==> src/rtl/regfile_port_master_if.sv <==
// Command and response handshake bundle for the register file port master.
// The master modport is the block's side; slave is the sequencer/consumer side.
interface regfile_port_master_if #(
    parameter int DATA_W = 16,
    parameter int ADDR_W = 4
);
    logic              cmd_valid;
    logic              cmd_ready;
    logic              cmd_write;
    logic [ADDR_W-1:0] cmd_addr;
    logic [ADDR_W-1:0] cmd_len;
    logic [DATA_W-1:0] cmd_wdata;
    logic              rsp_valid;
    logic              rsp_ready;
    logic [DATA_W-1:0] rsp_data;
    logic              rsp_last;

    modport master (
        input  cmd_valid, cmd_write, cmd_addr, cmd_len, cmd_wdata, rsp_ready,
        output cmd_ready, rsp_valid, rsp_data, rsp_last
    );

    modport slave (
        output cmd_valid, cmd_write, cmd_addr, cmd_len, cmd_wdata, rsp_ready,
        input  cmd_ready, rsp_valid, rsp_data, rsp_last
    );
endinterface

==> src/rtl/regfile_port_master.sv <==
// Initiator for a single-port register file: single writes and wrapping read bursts,
// with read beats streamed out through one registered valid/ready response stage.
module regfile_port_master #(
    parameter int DATA_W = 16,
    parameter int ADDR_W = 4
) (
    input  logic                  clk,
    input  logic                  reset,
    regfile_port_master_if.master bus,
    output logic                  wr_done,
    output logic                  busy,
    output logic                  rf_we,
    output logic [ADDR_W-1:0]     rf_waddr,
    output logic [DATA_W-1:0]     rf_wdata,
    output logic [ADDR_W-1:0]     rf_raddr,
    input  logic [DATA_W-1:0]     rf_rdata
);
    typedef enum logic [1:0] {IDLE, WRITE, READ} state_t;

    state_t            state_q, state_d;
    logic [ADDR_W-1:0] base_q, base_d;
    logic [ADDR_W-1:0] len_q, len_d;
    logic [ADDR_W-1:0] cnt_q, cnt_d;
    logic              we_q, we_d;
    logic [ADDR_W-1:0] waddr_q, waddr_d;
    logic [DATA_W-1:0] wdata_q, wdata_d;
    logic              rsp_valid_q, rsp_valid_d;
    logic              rsp_last_q, rsp_last_d;
    logic [DATA_W-1:0] rsp_data_q, rsp_data_d;

    logic cmd_accept;
    logic capture;

    assign cmd_accept = bus.cmd_valid && (state_q == IDLE);
    // A beat is only captured when the output slot is free or draining this edge,
    // so a pending beat is never overwritten.
    assign capture    = (state_q == READ) && (!rsp_valid_q || bus.rsp_ready);

    always_comb begin
        state_d     = state_q;
        base_d      = base_q;
        len_d       = len_q;
        cnt_d       = cnt_q;
        we_d        = 1'b0;
        waddr_d     = waddr_q;
        wdata_d     = wdata_q;
        rsp_valid_d = rsp_valid_q;
        rsp_last_d  = rsp_last_q;
        rsp_data_d  = rsp_data_q;

        case (state_q)
            IDLE: begin
                if (cmd_accept) begin
                    if (bus.cmd_write) begin
                        state_d = WRITE;
                        we_d    = 1'b1;
                        waddr_d = bus.cmd_addr;
                        wdata_d = bus.cmd_wdata;
                    end else begin
                        state_d = READ;
                        base_d  = bus.cmd_addr;
                        len_d   = bus.cmd_len;
                        cnt_d   = '0;
                    end
                end
            end
            WRITE: state_d = IDLE;
            READ: begin
                if (capture) begin
                    cnt_d = cnt_q + 1'b1;
                    if (cnt_q == len_q) state_d = IDLE;
                end
            end
            default: state_d = IDLE;
        endcase

        if (capture) begin
            rsp_valid_d = 1'b1;
            rsp_data_d  = rf_rdata;
            rsp_last_d  = (cnt_q == len_q);
        end else if (rsp_valid_q && bus.rsp_ready) begin
            rsp_valid_d = 1'b0;
        end
    end

    always_ff @(posedge clk) begin
        if (reset) begin
            state_q     <= IDLE;
            base_q      <= '0;
            len_q       <= '0;
            cnt_q       <= '0;
            we_q        <= 1'b0;
            waddr_q     <= '0;
            wdata_q     <= '0;
            rsp_valid_q <= 1'b0;
            rsp_last_q  <= 1'b0;
            rsp_data_q  <= '0;
        end else begin
            state_q     <= state_d;
            base_q      <= base_d;
            len_q       <= len_d;
            cnt_q       <= cnt_d;
            we_q        <= we_d;
            waddr_q     <= waddr_d;
            wdata_q     <= wdata_d;
            rsp_valid_q <= rsp_valid_d;
            rsp_last_q  <= rsp_last_d;
            rsp_data_q  <= rsp_data_d;
        end
    end

    assign bus.cmd_ready = (state_q == IDLE);
    assign bus.rsp_valid = rsp_valid_q;
    assign bus.rsp_data  = rsp_data_q;
    assign bus.rsp_last  = rsp_last_q;
    assign busy          = (state_q != IDLE);
    assign rf_we         = we_q;
    assign wr_done       = we_q;
    assign rf_waddr      = waddr_q;
    assign rf_wdata      = wdata_q;
    // Address arithmetic is ADDR_W wide, so bursts wrap past the top entry to 0.
    assign rf_raddr      = base_q + cnt_q;
endmodule

==> src/flat_wrapper.sv <==
// flat-port wrapper written by rule: the top's interface ports become plain ports
module regfile_port_master_flat 
#(
    parameter int DATA_W = 16,
    parameter int ADDR_W = 4
)
  (clk, reset, wr_done, busy, rf_we, rf_waddr, rf_wdata, rf_raddr, rf_rdata, bus_cmd_valid, bus_cmd_write, bus_cmd_addr, bus_cmd_len, bus_cmd_wdata, bus_rsp_ready, bus_cmd_ready, bus_rsp_valid, bus_rsp_data, bus_rsp_last);
  regfile_port_master_if #(.DATA_W(DATA_W), .ADDR_W(ADDR_W)) bus_i ();
  input  logic clk;
  input  logic reset;
  output logic wr_done;
  output logic busy;
  output logic rf_we;
  output logic [ADDR_W-1:0] rf_waddr;
  output logic [DATA_W-1:0] rf_wdata;
  output logic [ADDR_W-1:0] rf_raddr;
  input  logic [DATA_W-1:0] rf_rdata;
  input wire logic [$bits(bus_i.cmd_valid)-1:0] bus_cmd_valid;
  input wire logic [$bits(bus_i.cmd_write)-1:0] bus_cmd_write;
  input wire logic [$bits(bus_i.cmd_addr)-1:0] bus_cmd_addr;
  input wire logic [$bits(bus_i.cmd_len)-1:0] bus_cmd_len;
  input wire logic [$bits(bus_i.cmd_wdata)-1:0] bus_cmd_wdata;
  input wire logic [$bits(bus_i.rsp_ready)-1:0] bus_rsp_ready;
  output wire logic [$bits(bus_i.cmd_ready)-1:0] bus_cmd_ready;
  output wire logic [$bits(bus_i.rsp_valid)-1:0] bus_rsp_valid;
  output wire logic [$bits(bus_i.rsp_data)-1:0] bus_rsp_data;
  output wire logic [$bits(bus_i.rsp_last)-1:0] bus_rsp_last;
  assign bus_i.cmd_valid = bus_cmd_valid;
  assign bus_i.cmd_write = bus_cmd_write;
  assign bus_i.cmd_addr = bus_cmd_addr;
  assign bus_i.cmd_len = bus_cmd_len;
  assign bus_i.cmd_wdata = bus_cmd_wdata;
  assign bus_i.rsp_ready = bus_rsp_ready;
  assign bus_cmd_ready = bus_i.cmd_ready;
  assign bus_rsp_valid = bus_i.rsp_valid;
  assign bus_rsp_data = bus_i.rsp_data;
  assign bus_rsp_last = bus_i.rsp_last;
  regfile_port_master #(.DATA_W(DATA_W), .ADDR_W(ADDR_W)) u_core (.clk(clk), .reset(reset), .bus(bus_i), .wr_done(wr_done), .busy(busy), .rf_we(rf_we), .rf_waddr(rf_waddr), .rf_wdata(rf_wdata), .rf_raddr(rf_raddr), .rf_rdata(rf_rdata));
endmodule
==> config.mk <==
export PLATFORM = asap7
export DESIGN_NAME = regfile_port_master_flat
export DESIGN_NICKNAME = d
export VERILOG_FILES = /design/src/rtl/regfile_port_master_if.sv /design/src/rtl/regfile_port_master.sv /design/src/flat_wrapper.sv
export SDC_FILE = /design/constraint.sdc
export NUM_CORES = 1
export LEC_CHECK = 0
export BUFFER_PORTS_ARGS = -buffer_cell BUFx2_ASAP7_75t_R
export CORE_UTILIZATION = 46
export CORNER = TC
export DETAILED_ROUTE_END_ITERATION = 8
export PLACE_DENSITY = 0.77
export SYNTH_ARGS = -nofsm -noshare
export SYNTH_HDL_FRONTEND = slang
export SYNTH_SLANG_ARGS = --single-unit
==> constraint.sdc <==
# times in ps, capacitances in fF
create_clock -name clk -period 225 [get_ports clk]
set_input_delay 45 -clock clk [delete_from_list [all_inputs] [get_ports clk]]
set_output_delay 45 -clock clk [all_outputs]
set_load 0.5 [all_outputs]
# After elaboration in Yosys (flattened, before gate mapping)
# Cells that the tools add are included.
dict set report totals {
  register_bits 53
  latch_bits 0
  ramBits 0
  rom_bits 0
  elab_cells 47
  mem_count 0
}
dict set report classes {
  n_addsub 2
  multipliers 0
  n_div 0
  magnitude_cmp 0
  n_eq_ne 6
  n_shift 0
  mux 12
  bitwise 3
  n_reduce_logical 14
}
# operator count
set ops {}
lappend ops {{$mux W4} 3}
lappend ops {{$reduce_and A3 Y1} 3}
lappend ops {{$mux W2} 4}
lappend ops {{$pmux W4 S2} 1}
lappend ops {{$reduce_bool A2 Y1} 3}
lappend ops {{$add A4 B1 Y4 const B} 1}
lappend ops {{$add A4 B4 Y4} 1}
lappend ops {{$eq A4 B4 Y1} 1}
lappend ops {{$ne A2 B1 Y1 const B} 2}
lappend ops {{$ne A2 B2 Y1 const B} 2}
lappend ops {{$pmux W2 S2} 1}
lappend ops {{$reduce_and A4 Y1} 1}
lappend ops {{$logic_and A1 B1 Y1} 3}
lappend ops {{$mux W1} 3}
lappend ops {{$not A1 Y1} 3}
lappend ops {{$reduce_or A3 Y1} 1}
lappend ops {{$eq A2 B2 Y1 const B} 1}
lappend ops {{$logic_not A2 Y1} 1}
lappend ops {{$logic_not A1 Y1} 1}
lappend ops {{$logic_or A1 B1 Y1} 1}

# Depth between registers and ports, before layout
dict set report depth {
  word_depth 5
  mapped_depth 6
  mapped_depth_nobuf 4
}

# Worst setup path before layout
# No wires, ideal clock.
dict set report synth_path {
  kind {reg-to-output}
  from {register u_core.cnt_q[0]}
  to {output rf_raddr[2]}
  arrival_time_ps 203.1
  path_slack_ps -23.1
  path_stages_with_launch 7
  path_cell_list {DFFHQNx1 -> BUFx6f -> OR2x2 -> BUFx6f -> FAx1 -> XNOR2x2 -> XNOR2x2}
}
dict set report synth_via {
  elab_chain_cells 1
}
# item line_no
set synth_rtl {}
lappend synth_rtl {{from (decl)} regfile_port_master.sv:23} ;# logic [ADDR_W-1:0] cnt_q, cnt_d;
lappend synth_rtl {{from (signal assigned)} regfile_port_master.sv:102} ;# cnt_q <= cnt_d;
lappend synth_rtl {{$add A4 B4 Y4} regfile_port_master.sv:122} ;# assign rf_raddr = base_q + cnt_q;
lappend synth_rtl {{to (decl)} flat_wrapper.sv:16} ;# output logic [ADDR_W-1:0] rf_raddr;
# No other way between the ends.

# Final worst setup path
# Same ends and word-level chain as after synthesis.

==> results.json <==
{
  "antennaDiodeCount": 0,
  "cap_violations": 0,
  "crit_path_start": "u_core.cnt_q[0]",
  "dp_cells": 403,
  "cp.arrival_ps": 262,
  "grtUsageTotal_pct": 7.139,
  "rsz0062_at_grt": "yes",
  "dp_hpwl_um": 488.2,
  "routabilityCongestion": 0.5143,
  "critPathRequiredTime_ps": 180,
  "synth_area_um2": 34.51,
  "wirelength_um": 697,
  "synth_area_per_cell_um2": 0.1343,
  "reg2reg_to": "u_core.rf_wdata[1]",
  "finalHoldViolCount": 0,
  "fin_ws_ps": -81.76,
  "p_leak_nw": 44.09,
  "clock-sinks": 53,
  "tns_ps": -304.0,
  "drc_errors": 0,
  "cp-endpoint": "rf_raddr[2]",
  "ys_types": 30,
  "grt_pass1_wl_um": 1049,
  "synthTopCellsByArea": "DFFHQNx1 (45%), OA211x2 (16%), NAND2x1 (7.4%), INVx1 (5.7%), OR2x2 (4.3%)",
  "fin_crit_ps": 306.8,
  "hp-class": "in2reg",
  "violations": "setup timing",
  "period_share_pct": 136.3,
  "irDropWorstVdd_mv": 3.601,
  "placementRows": 31,
  "cts_made_buffers": 5,
  "top_level_ports": 91,
  "yosysWarnings": 1,
  "dieArea_um2": 113.7,
  "synth-seq-cells": 53,
  "area_delta_synth_final_pct": 30.38,
  "synth_top_area_share_pct": 44.78,
  "detail_route.vias_per_cell": 5.969,
  "clock_path_buffers": 2,
  "async_flop_share_pct": 0,
  "reg2regPathDepth": 6,
  "grt_pass1_vias": 2515,
  "maxSlewViolCount": 0,
  "core_um2": 71.86,
  "p_total_uw": 581.8,
  "worst-setup-path-type": "reg2out",
  "setup_viol": 33,
  "ant_nets": 0,
  "worst_clock_skew_ps": 5.151,
  "drt_first_pass_iters": 4,
  "critPathLaunchType": "register",
  "synth_nets": 303,
  "power.density_nw_per_um2": 12930,
  "fmax_mhz": 3260,
  "dieWidth_um": 10.66,
  "fin_cells": 423,
  "dpl_cell_area_um2": 42.02,
  "path_clk_slew_ps": 45,
  "clk_latency_ps": 57,
  "place_ws_ps": -13.30,
  "crit_fanout": 2,
  "synthFlopType": "DFFHQNx1",
  "start_util_pct": 48.02,
  "r2r-start": "u_core.state_q[0]",
  "design_area_um2": 44.99,
  "hold_slack_ps": 11.82,
  "drive_above_1_share_pct": 61.50,
  "yosys.area.top_type": "DFFHQNx1",
  "grt_remaining_overflow": 0,
  "h-tree-depth": 2,
  "status": "complete, but fails checks",
  "relSlewSlack_pct": 82.70,
  "vias": 2525,
  "numPortBuffers": 90,
  "clockRootBuffer": "BUFx2",
  "cp-end-kind": "output pin",
  "grt_max_degree": 43,
  "reg2reg_slack_ps": -9,
  "routedWlPerCell_um": 1.648,
  "worst_pin_slew_ps": 55.37,
  "synthCells": 257,
  "yosysSeqAreaShare_pct": 44.78,
  "die_h_um": 10.66,
  "nNetsFinal": 407,
  "drtIter0Drc": 94,
  "final_core_utilization_pct": 62.61,
  "cts_tree": "done"
}
[logic make-up (layout without fill, tap and decap cells)]
logic type	after synthesis	count (layout)	share of synthesized area [%]
buffers and inverters	68	172	13.27
and+or+nand+nor	67	67	17.32
AOI/OAI and AO/OA	57	57	19.05
DFF	53	53	44.78
xor gates and xnor gates	9	9	4.225
adders and majority gates	3	3	1.352
[worst max-delay path: stages (launching register included)]
cell      delay [ps]
DFFHQNx1          62
OR2x2             31
FAx1              26
XNOR2x2           42
XNOR2x2           28
BUFx3             16
[layout make-up]
class | count | area (um^2)
timing repair buffer | 119 | 10.15
inverter | 46 | 2.056
clock buffer | 7 | 0.5540
fill | 393 | 26.87
tap | 62 | 1.808
multi-input combinational | 136 | 14.97
sequential | 53 | 15.45
[placed cells by master (no fill, tap or decap), drive strengths merged, types with 2 or more instances in the layout]
cell	n
AND2	2
AND3	2
AO21	2
BUF	126
DFFHQN	53
INV	46
MAJ	2
NAND2	30
NOR2	6
OA21	4
OA211	48
OR2	17
OR3	7
XNOR2	3
XOR2	6
[power breakdown]
group,total (mW),internal (mW),switching (mW)
Combinational,0.145,0.0883,0.0565
Sequential,0.320,0.307,0.0135
Clock,0.117,0.0353,0.0813
Total,0.582,0.430,0.151
[synthesized netlist by cell type, types with 4 or more instances]
| master | instances |
|---|---|
| BUFx2 | 7 |
| BUFx3 | 6 |
| BUFx6f | 6 |
| DFFHQNx1 | 53 |
| INVx1 | 45 |
| NAND2x1 | 29 |
| NOR2x1 | 6 |
| OA211x2 | 48 |
| OA21x2 | 4 |
| OR2x2 | 17 |
| OR3x1 | 7 |
| XOR2x2 | 6 |
[worst min path at each step]
stage                        start                   to  slack (ps)  cells past startpoint
2_1_floorplan  u_core.bus.rsp_last  u_core.bus.rsp_last          60                      2
3_3_place_gp   u_core.bus.rsp_last  u_core.bus.rsp_last          63                      2
3_5_place_dp   u_core.bus.rsp_last  u_core.bus.rsp_last          62                      2
4_1_cts           bus_cmd_wdata[9]   u_core.rf_wdata[9]          11                      2
5_1_grt           bus_cmd_wdata[9]   u_core.rf_wdata[9]           8                      2
6_report          bus_cmd_wdata[7]   u_core.rf_wdata[7]          12                      2
[layer usage]
metal  wire length, um  vias to the layer above  GRT usage, %
M1                   -                     1032             -
M2                 246                     1296         13.74
M3                 325                      146         13.86
M4                  80                       51         3.895
M5                  45                        0         3.713
M6                   0                        0             0
M7                   0                        -             0
[state kept, by name (all words and copies together), names as in the netlist]
signal,flops
u_core.rf_we,1
u_core.bus.rsp_last,1
u_core.bus.rsp_valid,1
u_core.bus.rsp_data,16
u_core.rf_waddr,4
u_core.state_q,2
u_core.cnt_q,4
u_core.len_q,4
u_core.rf_wdata,16
u_core.base_q,4
[timing repair]
| action | 4_1_cts | 5_1_grt |
|---|---|---|
| gates resized for setup | 7 | 28 |
| setup buffers | 5 | 3 |
| cloned | 1 | 6 |
| setup endpoints to repair | 11 | 43 |
| pin swaps | 3 | 32 |
| hold buffers | 0 | 0 |
Note: power is estimated with default switching activity, not from simulation.
